==> src/rtl/pcpi_result_serializer.sv <==
// pcpi_result_serializer
// Captures PCPI result words into a small FIFO and streams each word to an
// off-chip host as eight 4-bit nibbles over a 4-phase valid/ack handshake.
module pcpi_result_serializer #(
  parameter int FIFO_DEPTH = 2,
  parameter bit MSB_FIRST  = 1'b0
) (
  input  logic                          clk,
  input  logic                          rst,
  input  logic                          pcpi_ready,
  input  logic                          pcpi_wr,
  input  logic [31:0]                   pcpi_rd,
  input  logic                          host_ack,
  output logic [3:0]                    nib_out,
  output logic                          nib_valid,
  output logic                          word_done,
  output logic                          busy,
  output logic                          overrun,
  output logic [$clog2(FIFO_DEPTH):0]   fifo_count
);

  localparam int AW = $clog2(FIFO_DEPTH);
  localparam logic [AW:0] FULL_COUNT = (AW + 1)'(FIFO_DEPTH);

  typedef enum logic [1:0] {
    IDLE    = 2'd0,
    SEND    = 2'd1,
    RELEASE = 2'd2
  } state_t;

  state_t         state_reg;
  logic [31:0]    sr_reg;
  logic [2:0]     idx_reg;
  logic [3:0]     nib_out_reg;
  logic           nib_valid_reg;
  logic           word_done_reg;
  logic           overrun_reg;

  logic [31:0]    fifo_mem [FIFO_DEPTH];
  logic [AW-1:0]  wr_ptr_reg;
  logic [AW-1:0]  rd_ptr_reg;
  logic [AW:0]    count_reg;

  logic           push_req;
  logic           fifo_full;
  logic           pop;
  logic           push;
  logic           drop;
  logic [31:0]    fifo_head;
  logic [31:0]    sr_shifted;

  // The nibble presented first from a word (or from a freshly shifted word).
  function automatic logic [3:0] lead_nibble(input logic [31:0] w);
    return MSB_FIRST ? w[31:28] : w[3:0];
  endfunction

  // Handshake/FIFO control. A full FIFO still accepts a push on the edge
  // that pops, because the freed slot is exactly the one being written.
  always_comb begin
    push_req   = pcpi_ready && pcpi_wr;
    fifo_full  = (count_reg == FULL_COUNT);
    pop        = (state_reg == IDLE) && (count_reg != '0);
    push       = push_req && (!fifo_full || pop);
    drop       = push_req && fifo_full && !pop;
    fifo_head  = fifo_mem[rd_ptr_reg];
    sr_shifted = MSB_FIRST ? {sr_reg[27:0], 4'h0} : {4'h0, sr_reg[31:4]};
  end

  // FIFO storage; no reset needed since pointers and count are cleared.
  always_ff @(posedge clk) begin
    if (push && !rst) begin
      fifo_mem[wr_ptr_reg] <= pcpi_rd;
    end
  end

  // FIFO pointers and occupancy.
  always_ff @(posedge clk) begin
    if (rst) begin
      wr_ptr_reg <= '0;
      rd_ptr_reg <= '0;
      count_reg  <= '0;
    end else begin
      if (push) wr_ptr_reg <= wr_ptr_reg + 1'b1;
      if (pop)  rd_ptr_reg <= rd_ptr_reg + 1'b1;
      case ({push, pop})
        2'b10:   count_reg <= count_reg + 1'b1;
        2'b01:   count_reg <= count_reg - 1'b1;
        default: count_reg <= count_reg;
      endcase
    end
  end

  // Sticky drop indicator, cleared only by reset.
  always_ff @(posedge clk) begin
    if (rst) begin
      overrun_reg <= 1'b0;
    end else if (drop) begin
      overrun_reg <= 1'b1;
    end
  end

  // Serializer FSM with registered nibble/valid/done outputs.
  always_ff @(posedge clk) begin
    if (rst) begin
      state_reg     <= IDLE;
      sr_reg        <= '0;
      idx_reg       <= '0;
      nib_out_reg   <= '0;
      nib_valid_reg <= 1'b0;
      word_done_reg <= 1'b0;
    end else begin
      word_done_reg <= 1'b0;
      case (state_reg)
        IDLE: begin
          // host_ack is deliberately ignored while idle
          if (pop) begin
            sr_reg        <= fifo_head;
            idx_reg       <= '0;
            nib_out_reg   <= lead_nibble(fifo_head);
            nib_valid_reg <= 1'b1;
            state_reg     <= SEND;
          end
        end
        SEND: begin
          // an ack still high from before entry counts immediately
          if (host_ack) begin
            nib_valid_reg <= 1'b0;
            state_reg     <= RELEASE;
          end
        end
        RELEASE: begin
          // nib_out holds here until the host releases ack
          if (!host_ack) begin
            if (idx_reg != 3'd7) begin
              sr_reg        <= sr_shifted;
              idx_reg       <= idx_reg + 3'd1;
              nib_out_reg   <= lead_nibble(sr_shifted);
              nib_valid_reg <= 1'b1;
              state_reg     <= SEND;
            end else begin
              word_done_reg <= 1'b1;
              state_reg     <= IDLE;
            end
          end
        end
        default: begin
          nib_valid_reg <= 1'b0;
          state_reg     <= IDLE;
        end
      endcase
    end
  end

  assign nib_out    = nib_out_reg;
  assign nib_valid  = nib_valid_reg;
  assign word_done  = word_done_reg;
  assign overrun    = overrun_reg;
  assign fifo_count = count_reg;
  assign busy       = (state_reg != IDLE) || (count_reg != '0);

endmodule

==> config.mk <==
export PLATFORM = asap7
export DESIGN_NAME = pcpi_result_serializer
export DESIGN_NICKNAME = d
export VERILOG_FILES = /design/src/rtl/pcpi_result_serializer.sv
export SDC_FILE = /design/constraint.sdc
export NUM_CORES = 1
export LEC_CHECK = 0
export BUFFER_PORTS_ARGS = -buffer_cell BUFx2_ASAP7_75t_R
export CAP_MARGIN = 15
export CELL_PAD_IN_SITES_DETAIL_PLACEMENT = 2
export CELL_PAD_IN_SITES_GLOBAL_PLACEMENT = 2
export CORE_AREA = 1 1 14.9 15.1
export CORNER = WC
export DETAILED_ROUTE_END_ITERATION = 6
export DIE_AREA = 0 0 15.9 16.1
export GPL_TIMING_DRIVEN = 0
export PLACE_DENSITY = 0.95
export SLEW_MARGIN = 30
export SYNTH_ARGS = -nofsm -noshare
export SYNTH_HDL_FRONTEND = slang
export SYNTH_SLANG_ARGS = --single-unit
==> constraint.sdc <==
# times in ps, capacitances in fF
create_clock -name clk -period 790 [get_ports clk]
set_input_delay 158 -clock clk [delete_from_list [all_inputs] [get_ports clk]]
set_output_delay 158 -clock clk [all_outputs]
set_load 1 [all_outputs]
* Word level (Yosys, flattened, before mapping)
Memories as Yosys holds them, arrays and structs flattened. A register that Yosys moved wholly into a read port is not among the register bits. Cells that the tools add are included.
Cells by class: reduce and logical (&&, ||, !) cells 20, $add $sub $neg 5, mux-type cells 28, bitwise gates (word level) 1, equality and inequality tests 10
Operators with widths (count):
- 32-bit 2-to-1 mux | 3
- 32-bit case mux with 2 select lines | 1
- 4-bit 2-to-1 mux | 3
- 1-bit 2-to-1 mux | 10
- 3-bit 2-to-1 mux | 3
- 2-bit != test (second input constant) | 4
- 4-bit case mux with 2 select lines | 1
- 4-bit AND reduction | 2
- 2-bit nonzero test | 4
- 2-bit equality test (second input constant) | 3
- 1-bit logical AND | 6
- 2-bit 2-to-1 mux | 3
- 2-bit case mux with 3 select lines | 1
- 3-bit case mux with 2 select lines | 1
- 2-bit by 1-bit equality test with 1-bit output (second input constant) | 2
- 2-bit case mux with 2 select lines | 1
- 3-bit by 1-bit adder with 3-bit output (second input constant) | 1
- 1-bit zero test | 3
- 3-bit != test (second input constant) | 1
- 1-bit case mux with 3 select lines | 1
- 3-bit AND reduction | 1
- 3-bit OR reduction | 1
- 1-bit adder (second input constant) | 2
- 2-bit by 1-bit adder with 2-bit output (second input constant) | 1
- other kinds (4) | 5
Word-level totals: memories kept 1, logic and storage cells 75, output and inout port bits 10, bits of input ports 37, RAM bits 64, register bits after elaboration 48
Memory list:
- fifo_mem | depth 2, bits a word 32, rd ports 1, clocked after Yosys merged registers in 1, wr ports 1, line 39 | logic [31:0] fifo_mem [FIFO_DEPTH];

* Depth between registers and ports, before layout
Gate-level depths: netlist of run 1.
word-level depth 7, gate-level depth with buffers 8, gate-level depth less buffers 4

* Worst setup path before layout of run 1
No wires, ideal clock.
path type input-to-reg, start input port pcpi_ready, end memory fifo_mem[1][10], arrival 381.8 ps, setup time 28.2 ps, cell stages on the path 5, path slack 380.0 ps, path through AND2x2 > OA31x2 > AND3x1 > BUFx3 > OA21x2
On the way: longest elaborated chain between the ends 5
Ends and longest elaborated chain:
- start: declaration | line 10 | input logic pcpi_ready,
- 1-bit logical AND | line 60 | push_req = pcpi_ready && pcpi_wr;
- 1-bit logical AND | line 63 | push = push_req && (!fifo_full || pop);
- 1-bit logical AND | line 71 | if (push && !rst) begin
- 1-bit 2-to-1 mux | line 71
- 1-bit 2-to-1 mux (implied by the code) | line 72 | fifo_mem[wr_ptr_reg] <= pcpi_rd;
- end: declaration | line 39
Every way passes these cells.

* Worst setup path in the final report of run 1
start register state_reg[0], end output port busy
On the way: longest elaborated chain between the ends 2
Ends and longest elaborated chain:
- start: declaration | line 31 | state_t state_reg;
- start signal: assignment | line 105 | state_reg <= IDLE;
- start signal: assignment | line 121 | state_reg <= SEND;
- start signal: assignment | line 128 | state_reg <= RELEASE;
- 2-bit nonzero test | line 159 | assign busy = (state_reg != IDLE) || (count_reg != '0);
- 1-bit logical OR | line 159
- end: declaration | line 17 | output logic busy,
Every way passes these cells.

==> results.md, run 1 <==
Yosys:
- The area fraction of the dominant cell type after synthesis is 38.9%.
- In this run the cell area of the synthesized design comes to 81.7 µm².
- The synthesized area per cell is 0.127 µm².
- Sorting the synthesized cells by area gives the leading types as DFFHQNx1, AO21x1, INVx1.
- In this run, synthesis produced a sequential element count of 109.
- After technology mapping, the gate count stands at 643.
- The share of the yosys chip area belonging to registers is 38.9%.
- The Yosys warning count is 1.
- The number of library cell types mapped by synthesis is 32.
- The largest area contributor in the netlist is DFFHQNx1.
- The number of nets produced by synthesis is 680.

Place:
- The placer congestion estimate is 0.567.
- The total half-perimeter wirelength after legalization and detailed placement is 1490 µm.
- The count of buffers added on input and output ports is 46.

Clocking:
- After clock tree synthesis, the clock-pin slew on the worst setup and hold paths is 51 ps.
- Buffers added to address setup during post-CTS repair amount to 0.
- TritonCTS built the clock tree.
- In this run the clock root is driven by a BUFx4.
- The later-pin clock latency in the skew report is 103 ps.
- The number of levels the H-tree was split into is 3.
- The post-cts hold buffer count is 0.
- The number of gates given a new drive strength after cts is 0.
- The CTS buffer count is 9.
- The maximum number of buffers from clock root to sink is 2.
- The number of clock sinks is 109.

Routing:
- After detailed routing, the average wire length per cell comes to 2.46 µm.
- The first detailed-routing pass ran for 4 iterations.
- The count of nets left with antenna violations once routing finished came out at 0.
- Wires add up to 1990 µm.
- The number of remaining DRC errors is 0.
- The vias per cell is 7.20.
- In this run, the number of DRC markers left after iteration 0 of detailed routing was 159.
- The total number of vias is 5807.

Flow run:
- The tool flagged a number of max-cap violations equal to 0.

Layout:
- Leaving out fill and tap cells, the most frequent cells in the layout are DFFHQNx1, INVx1, BUFx2, AO21x1, AND2x2.
- At the end of the flow the core is filled with cells to 47.4%.
- The final layout contains 737 nets.
- 0 antenna diodes ended up in the layout.
- The area growth from synthesis to layout is 10.6%.
- The most common cell after layout, fill and taps aside is DFFHQNx1.
- The ratio of cells with drive above 1 in the final layout is 38.7%.
- The number of flip-flops under the largest register name is 64.

Worst hold path:
- The endpoint of the worst hold path is word_done.
- The path category of the worst min-delay check is input port to flop.
- In this run the most critical hold path is launched from host_ack.
- The number of instances on the worst hold path is 3.

Critical path:
- At the worst endpoint, the required time is 632 ps.
- The cell depth of the worst flop-to-flop path is 7.
- Across all register-to-register paths, the minimum setup slack is 335 ps.
- The worst setup path is captured at an output pin.
- The maximum fanout count along the critical path is 6.
- The category of the most critical setup path is flop to output pin.
- STA classifies the critical path startpoint as a flop.
- The endpoint arrival time on the critical path is 377 ps.
- The endpoint of the worst-slack reg-to-reg timing path is sr_reg[26].
- The startpoint of the most critical register-to-register path is state_reg[0].

Global route:
- The first global-routing pass estimated 3130 µm of wire.
- The number of global-route vias before repair is 5917.
- The total routing resource utilization after global routing is 9.70%.
- The pin count of the biggest net entering global routing is 21.
- The total overflow reported by the global router is 0.

Run status:
- The run finished with clean final reports.

Die:
- The core region is 190 µm².
- The initialized floorplan defines 51 standard-cell rows.
- Once the floorplan was initialized, standard cells occupied 42.9% of the core.
- The vertical die dimension is 16.1 µm.
- The full die area is 256 µm².
- Pin placement for this block handled 47 I/O pins.
- The die width is 15.9 µm.

Timing:
- The worst relative slew slack is 64.8%.
- The shortest period the worst path allows is 535 ps.
- For the pin with the worst max-slew slack, the measured transition is 113 ps.
- The portion of the clock cycle consumed by the worst path in the final layout is 67.7%.
- After routing, the total negative slack on setup checks comes to 0 ps.
- The final count of hold timing violations is 0.
- Setup repair after global routing left no endpoint under its margin.
- The final number of setup-violating endpoints is 0.
- Timing would allow up to 1.87 GHz.
- The number of pins exceeding their max-slew limit in the final report is 0.
- Across the routed clock network, the largest skew measured is 9.18 ps.
- The hold slack is 87.4 ps.

Power:
- The ratio of total power to cell area is 3980 nW/µm².
- The highest ir drop seen on vdd is 1.20 mV.
- Summed over all cells, the static leakage comes to 1.15 µW.
## critical path, cell delays in order, from the launching register on
cell and delay, ps:
DFFHQNx1 130, AND2x2 62, AND3x1 42, INVx1 13
BUFx2 29
## metal layers
layer	routed length, µm	GRT usage, %
M7	0	0
M6	0	0
M4	121	1.72
M5	42	2.18
M2	786	21.6
M3	1040	21.1
## synthesized netlist by cell type
master	instances
AND2x2	41
AO31x2	1
AO32x1	1
BUFx3	9
OR5x1	1
AND3x1	6
AO21x1	71
NAND2x2	1
AOI211x1	5
OAI21x1	28
XOR2x2	1
AOI21x1	2
OR4x1	33
NAND3x1	1
BUFx2	49
DFFHQNx1	109
INVx1	103
OA21x2	35
BUFx6f	29
BUFx4f	2
BUFx12f	3
AOI221x1	1
OA211x2	33
AO221x1	28
OA31x2	1
NAND2x1	6
INVx4	1
NOR2x1	1
INVx2	3
XNOR2x2	2
AND4x1	34
OR3x1	2
## worst max-delay path by stage
stage                     cells past startpoint  slack [ps]         endpoint          from
after floorplan                               5         380  fifo_mem[1][10]    pcpi_ready
after global placement                        6         318  fifo_mem[1][28]       pcpi_wr
after detailed placement                      6         308  fifo_mem[1][27]       pcpi_wr
after CTS                                     4         249             busy  state_reg[0]
after global routing                          4         237             busy  state_reg[0]
final                                         4         255             busy  state_reg[0]
## report_power, final
part | internal [µW] | leakage (µW) | switching (µW)
registers | 170 | 0.315 | 15.0
logic | 59.0 | 0.808 | 43.4
clock network | 21.8 | 0.0289 | 49.1
## final cells by class
cell class | count | area (µm²)
Inverter | 107 | 4.77
Sequential cell | 109 | 31.8
Clock inverter | 7 | 1.39
Tap cell | 102 | 2.97
Timing Repair Buffer | 46 | 3.35
Buffer | 92 | 9.61
Fill cell | 1191 | 100
Multi-Input combinational cell | 335 | 35.5
Clock buffer | 9 | 0.919
## metrics by stage
stage | instances | setup WS (ps) | power (µW) | cell area [µm²]
2_1_floorplan | 643 | 380 | 275 | 81.7
3_3_place_gp | 791 | 318 | 289 | 88.0
3_5_place_dp | 791 | 308 | 293 | 88.0
4_1_cts | 807 | 249 | 360 | 90.3
5_1_grt | 807 | 237 | 371 | 90.3
6_report | 807 | 255 | 359 | 90.3
## cell families after synthesis
| family | count (synthesis) | synth area share (%) |
|---|---|---|
| buffers and inverters | 199 | 17.6 |
| AO/OA/AOI/OAI | 206 | 28.0 |
| AND/OR/NAND/NOR | 126 | 14.9 |
| XOR/XNOR | 3 | 0.589 |
| flip-flops | 109 | 38.9 |
(Power assumes the default switching activity.)
==> run 2: changes to the inputs <==
Settings changed: CORE_AREA 1 1 14.9 15.1 to 1 1 15.4 15.6, DIE_AREA 0 0 15.9 16.1 to 0 0 16.4 16.6, PLACE_DENSITY 0.95 to 0.91.
Clock period 790 ps to 503 ps, I/O delays scaled along.
==> run 2 against run 1 <==
  * Combinational power rose by 55%
  * Wire length fell by 3.6%
  * Critical path depth did not move
  * Final area fell by 0.23%
  * Total power rose by 59%
  * Sequential power rose by 57%
==> results.md, run 2 (synthesis gave the netlist of run 1 again) <==
Run status:
- Run status: finished, final reports clean (unchanged).

Clocking:
- The post-cts hold buffer count is 0 (unchanged).
- The number of levels the H-tree was split into is 3 (unchanged).
- The clock tree root buffer cell was BUFx4 (unchanged).
- The later-pin clock latency in the skew report is 102 ps (was 103 ps).
- The number of clock sinks is 109 (unchanged).
- The buffer count from post-CTS setup fixing is 0 (unchanged).
- The number of gates given a new drive strength after cts is 0 (unchanged).
- The TritonCTS clock tree is built (unchanged).
- The clock transition at the register clock pins on the worst setup and hold paths after CTS was 46 ps (was 51 ps).
- The CTS buffer count came to 9 (unchanged).
- The maximum number of buffers from clock root to sink is 2 (unchanged).

Timing:
- The clock skew after layout is 7.74 ps (was 9.18 ps).
- The final number of setup-violating endpoints came to 0 (unchanged).
- After layout, the worst path uses 95.0% of the clock period.
- The shortest period the worst path allows is 478 ps.
- The sum of negative setup slack came to 0 ps (unchanged).
- The number of pins exceeding their max-slew limit in the final report is 0 (unchanged).
- The final count of hold timing violations is 0 (unchanged).
- The pin slew with the least headroom to its limit is 115 ps (was 113 ps).
- The worst relative slew slack was 64.0% (was 64.8%).
- Static timing analysis puts the maximum clock frequency at 2.09 GHz.
- Unrepaired setup endpoints after global routing: false (unchanged).
- The hold slack was 32.0 ps (was 87.4 ps).

Routing:
- The length of routed M3 wiring is 984 µm (was 1040 µm).
- The final antenna-violating net count is 0 (unchanged).
- The number of iterations in the first detailed-routing pass is 4 (unchanged).
- The wire length after detailed routing is 1920 µm (was 1990 µm).
- The number of remaining DRC errors was 0 (unchanged).
- The M4 wirelength from detailed routing is 103 µm (was 121 µm).
- The post-detailed-route wirelength per cell came to 2.36 µm (was 2.46 µm).
- The highest routing layer actually used is M5 (unchanged).
- The vias per cell is 7.20 (about the same).
- The M2 layer wirelength in the final routing is 789 µm (was 786 µm).
- The total number of vias is 5840 (was 5807).
- The number of violations reported at the end of detailed-routing iteration 0 is 176 (was 159).

Critical path:
- The endpoint arrival time on the critical path is 377 ps (about the same).
- The worst path required time is 402 ps (was 632 ps).
- The endpoint class of the critical path is an output pin (unchanged).
- The element type at the critical path start was a flop (unchanged).
- The maximum fanout count along the critical path is 6 (unchanged).
- The category of the most critical setup path is flop to output pin (unchanged).

Power:
- The highest ir drop seen on vdd was 1.75 mV (was 1.20 mV).
- The leakage dissipation is 1.16 µW (was 1.15 µW).
- The clock group share of total power is 21.3% (was 19.7%).
- The internal power consumption came to 412 µW (was 251 µW).
- The part of the total power dissipated in combinational logic is 28.0% (was 28.7%).
- The switching power is 159 µW (was 107 µW).
- The ratio of total power to cell area is 6350 nW/µm² (was 3980 nW/µm²).
- The switching power share of the total is 27.8% (was 29.9%).
- The sequential fraction of design power is 50.6% (was 51.5%).

Die:
- The full die area is 272 µm² (was 256 µm²).
- The area of the core is 206 µm² (was 190 µm²).
- The site row count is 53 (was 51).
- The starting utilization of the core area is 39.7% (was 42.9%).
- The die width is 16.4 µm (was 15.9 µm).
- The number of primary I/O pins is 47 (unchanged).
- The vertical die dimension is 16.6 µm (was 16.1 µm).

Layout:
- The storage element area is 31.8 µm² (unchanged).
- The most common cell after layout, fill and taps aside is DFFHQNx1 (unchanged).
- The synthesis-to-finish area growth was 10.3% (was 10.6%).
- The number of nets in the final layout came to 737 (unchanged).
- Most used cells in the layout excluding fill and tap cells: DFFHQNx1, INVx1, BUFx2, AO21x1, AND2x2 (unchanged).
- The number of flip-flops under the largest register name is 64 (unchanged).
- The count of antenna diodes in the layout is 0 (unchanged).
- The fill cell instance count of the final layout was 1279 (was 1191).
- The area of combinational cells with multiple inputs is 35.5 µm² (unchanged).
- The ratio of cells with drive above 1 in the final layout came to 38.7% (unchanged).

Place:
- The number of buffers inserted by port buffering is 46 (unchanged).
- The total half-perimeter wirelength after legalization and detailed placement is 1440 µm (was 1490 µm).
- The placer congestion estimate is 0.557 (was 0.567).

Flow run:
- The max-cap check violation count is 0 (unchanged).

Global route:
- The total overflow reported by the global router came to 0 (unchanged).
- The global-route wire length before repair is 3030 µm (was 3130 µm).
- The number of global-route vias before repair came to 5795 (was 5917).
- The pin count of the biggest net entering global routing is 18 (was 21).
- The total routing resource utilization after global routing is 8.75% (was 9.70%).

Worst hold path:
- The path category of the worst min-delay check was input port to flop (unchanged).
==> run 2: changes by cell type in the layout (fill, tap and decap cells not counted) <==
cell / delta
CKINVDCx5p33: -2
BUFx24: +1
INVx5: +2
BUFx4f: +3
INVx6: -3
CKINVDCx8: -1
==> run 2: metal layers <==
metal,track usage [%],vias to the layer above
M5,2.26,0
M7,0,-
M4,1.55,45
M2,20.6,3256
M1,-,2299
M6,0,0
M3,18.0,240
==> run 2: power by group through the flow <==
stage	Sequential [µW]	Combinational [µW]	Clock [µW]
after floorplan	294	137	0
after global placement	297	156	0
after detailed placement	299	160	0
after CTS	290	161	123
after global routing	292	169	129
final	290	160	122
==> run 2: path summary, 6_finish.rpt <==
path | start | to | slack (ps) | cells past startpoint
max reg2reg | state_reg[0] | sr_reg[26] | 51 | 7
max | state_reg[0] | busy | 25 | 4
min | host_ack | word_done | 32 | 3
min reg2reg | sr_reg[29] | sr_reg[29] | 92 | 1
==> run 2: cell type report <==
cell class / count / area share [%]
Buffer: 92 / 10.7
Clock buffer: 13 / 1.89
Clock inverter: 3 / 0.307
Inverter: 107 / 5.29
Multi-Input combinational cell: 335 / 39.4
Sequential cell: 109 / 35.3
Tap cell: 106 / 3.43
Timing Repair Buffer: 46 / 3.72
==> run 2: critical path: stages, from the launching register on <==
cell and delay, ps:
DFFHQNx1 131, AND2x2 63, AND3x1 42, INVx1 12, BUFx2 29
==> run 2: metrics by stage <==
step	instances	utilization [%]	cell area, µm²	setup WS, ps	total power [µW]
6_report	811	43.8	90.1	25.2	572
5_1_grt	811	43.8	90.1	6.84	591
4_1_cts	811	43.8	90.1	19.1	573
3_5_place_dp	795	42.9	88.1	55.9	458
3_3_place_gp	795	42.9	88.1	59.3	454
2_1_floorplan	643	-	81.7	93.2	431
==> run 3: changes to the inputs <==
Settings changed: RECOVER_POWER set to 25.
==> run 3 against run 2 <==
  * Clock skew is 0.15 ps lower
  * Via count shrank 0.31%
  * Non-clock buffer count stayed put
  * Flip-flop and latch count stayed put
  * Core utilization fell by 0.13 points
==> results.md, run 3 (synthesis gave the netlist of run 1 again) <==
Timing:
- The portion of the clock cycle consumed by the worst path in the final layout is 94.9% (was 95.0%).
- The worst relative slew slack was 64.2% (was 64.0%).
- The clock skew after layout came to 7.60 ps (was 7.74 ps).
- The achievable frequency is 2.09 GHz (about the same).
- The final count of hold timing violations was 0 (unchanged).
- The hold slack is 32.9 ps (was 32.0 ps).
- The sum of negative setup slack came to 0 ps (unchanged).
- The pin slew with the least headroom to its limit is 115 ps (about the same).
- The number of pins exceeding their max-slew limit in the final report is 0 (unchanged).
- The shortest period the worst path allows was 477 ps (was 478 ps).
- Unrepaired setup endpoints after global routing: false (unchanged).
- The final number of setup-violating endpoints is 0 (unchanged).

Routing:
- The final antenna-violating net count was 0 (unchanged).
- The number of iterations in the first detailed-routing pass is 4 (unchanged).
- The number of remaining DRC errors was 0 (unchanged).
- The total number of vias is 5822 (was 5840).
- The number of violations reported at the end of detailed-routing iteration 0 is 168 (was 176).
- The highest routing layer actually used is M5 (unchanged).
- The vias per cell was 7.18 (was 7.20).
- The M4 wirelength from detailed routing came to 104 µm (was 103 µm).
- The length of routed M3 wiring is 989 µm (was 984 µm).
- The wire length after detailed routing is 1920 µm (about the same).
- The post-detailed-route wirelength per cell is 2.37 µm (was 2.36 µm).
- The M2 layer wirelength in the final routing came to 788 µm (was 789 µm).

Clocking:
- The maximum number of buffers from clock root to sink came to 2 (unchanged).
- The clock tree root buffer cell is BUFx4 (unchanged).
- The number of levels the H-tree was split into is 3 (unchanged).
- The post-cts hold buffer count was 0 (unchanged).
- The later-pin clock latency in the skew report is 101 ps (was 102 ps).
- The CTS buffer count is 9 (unchanged).
- The buffer count from post-CTS setup fixing came to 0 (unchanged).
- The number of gates given a new drive strength after cts is 0 (unchanged).
- The TritonCTS clock tree is built (unchanged).
- The clock transition at the register clock pins on the worst setup and hold paths after CTS is 46 ps (about the same).
- The number of clock sinks is 109 (unchanged).

Layout:
- The storage element area is 31.8 µm² (unchanged).
- The fill cell instance count of the final layout is 1281 (was 1279).
- Most used cells in the layout excluding fill and tap cells: DFFHQNx1, INVx1, BUFx2, AO21x1, AND2x2 (unchanged).
- The number of flip-flops under the largest register name came to 64 (unchanged).
- The ratio of cells with drive above 1 in the final layout came to 38.6% (was 38.7%).
- The area of combinational cells with multiple inputs is 35.5 µm² (unchanged).
- The count of antenna diodes in the layout was 0 (unchanged).
- The most common cell after layout, fill and taps aside is DFFHQNx1 (unchanged).
- The number of nets in the final layout is 737 (unchanged).
- The synthesis-to-finish area growth is 10.0% (was 10.3%).

Die:
- The starting utilization of the core area is 39.7% (unchanged).
- The number of primary I/O pins came to 47 (unchanged).
- The vertical die dimension is 16.6 µm (unchanged).
- The site row count is 53 (unchanged).
- The full die area was 272 µm² (unchanged).
- The die width came to 16.4 µm (unchanged).
- The area of the core was 206 µm² (unchanged).

Critical path:
- The maximum fanout count along the critical path is 10 (was 6).
- Critical-path cell list: BUFx2 > INVx1 > AOI211x1 > BUFx2 > NAND2x2 > BUFx6f > OA211x2 > BUFx6f (was AND2x2 > AND3x1 > INVx1 > BUFx2).
- The worst path required time is 586 ps (was 402 ps).
- The standard cell with the maximum stage delay on the critical path is DFFHQNx1 (unchanged).
- The element type at the critical path start is a flop (unchanged).
- The delay contributed by the slowest stage of the critical path is 81 ps (was 131 ps).
- The endpoint arrival time on the critical path is 560 ps (was 377 ps).
- The family of cells with the greatest summed delay on the critical path is buffers and inverters (was flip-flops).
- The endpoint class of the critical path is a flop (was output pin).
- The total buffers and inverters traversed by the critical path is 5 (was 2).
- The category of the most critical setup path was flop to flop (was flop to output pin).

Power:
- The leakage dissipation was 1.15 µW (was 1.16 µW).
- The ratio of total power to cell area was 6360 nW/µm² (was 6350 nW/µm²).
- The highest ir drop seen on vdd came to 1.75 mV (about the same).

Place:
- The placer congestion estimate is 0.557 (unchanged).
- The total half-perimeter wirelength after legalization and detailed placement came to 1440 µm (unchanged).
- The number of buffers inserted by port buffering is 46 (unchanged).

Global route:
- The number of global-route vias before repair was 5795 (unchanged).
- The total overflow reported by the global router is 0 (unchanged).
- The total routing resource utilization after global routing is 8.75% (unchanged).
- The pin count of the biggest net entering global routing is 18 (unchanged).
- The global-route wire length before repair is 3030 µm (unchanged).

Flow run:
- The max-cap check violation count came to 0 (unchanged).

Worst hold path:
- The path category of the worst min-delay check was input port to flop (unchanged).

Run status:
- Run status: finished, final reports clean (unchanged).
[run 3: cell types whose count changed in the layout (fill, tap and decap cells not counted)]
cell / change
BUFx2: +5
INVx1: +1
BUFx3: -1
INVx2: -1
BUFx4f: -2
BUFx6f: -2
[run 3: per-layer routing]
layer  GRT usage (%)  vias to the layer above
M5              2.26                        0
M2              20.6                     3249
M3              18.0                      229
M4              1.55                       45
M1                 -                     2299
M7                 0                        -
M6                 0                        0
[run 3: power by group]
part	leakage (µW)	switching (µW)	internal [µW]	total (µW)
combinational	0.797	66.7	92.2	160
clock	0.0350	69.5	52.2	122
sequential	0.315	22.4	267	289
total	1.15	159	411	571
[run 3: worst paths after layout]
path                 from         end  depth (start not counted)  slack (ps)
min              host_ack   word_done                          3          33
min reg2reg    sr_reg[29]  sr_reg[29]                          1          92
max          state_reg[1]  sr_reg[26]                          8          26
max reg2reg  state_reg[1]  sr_reg[26]                          8          26
[run 3: worst register-to-register path, stage by stage, from the launching register on]
cell and delay [ps]:
DFFHQNx1 81, BUFx2 48, INVx1 45, AOI211x1 52, BUFx2 69, NAND2x2 50, BUFx6f 45, OA211x2 46
BUFx6f 24
[run 3: stage by stage]
step                      cell area, µm²  total power (µW)  std cells  utilization (%)  setup WS (ps)
after floorplan                     81.7               431        643                -           93.2
after global placement              88.1               454        795             42.9           59.3
after detailed placement            88.1               458        795             42.9           55.9
after CTS                           90.1               573        811             43.8           19.1
after global routing                89.8               590        811             43.7           4.69
final                               89.8               571        811             43.7           25.5
[run 3: final cells by class]
class	instances	share of cell area, %
plain buffers	92	10.4
clock buffers	13	1.90
clock inverters	3	0.308
inverters	107	5.29
multi-input cells	335	39.5
flip-flops and latches	109	35.4
well taps	106	3.44
repair buffers	46	3.73
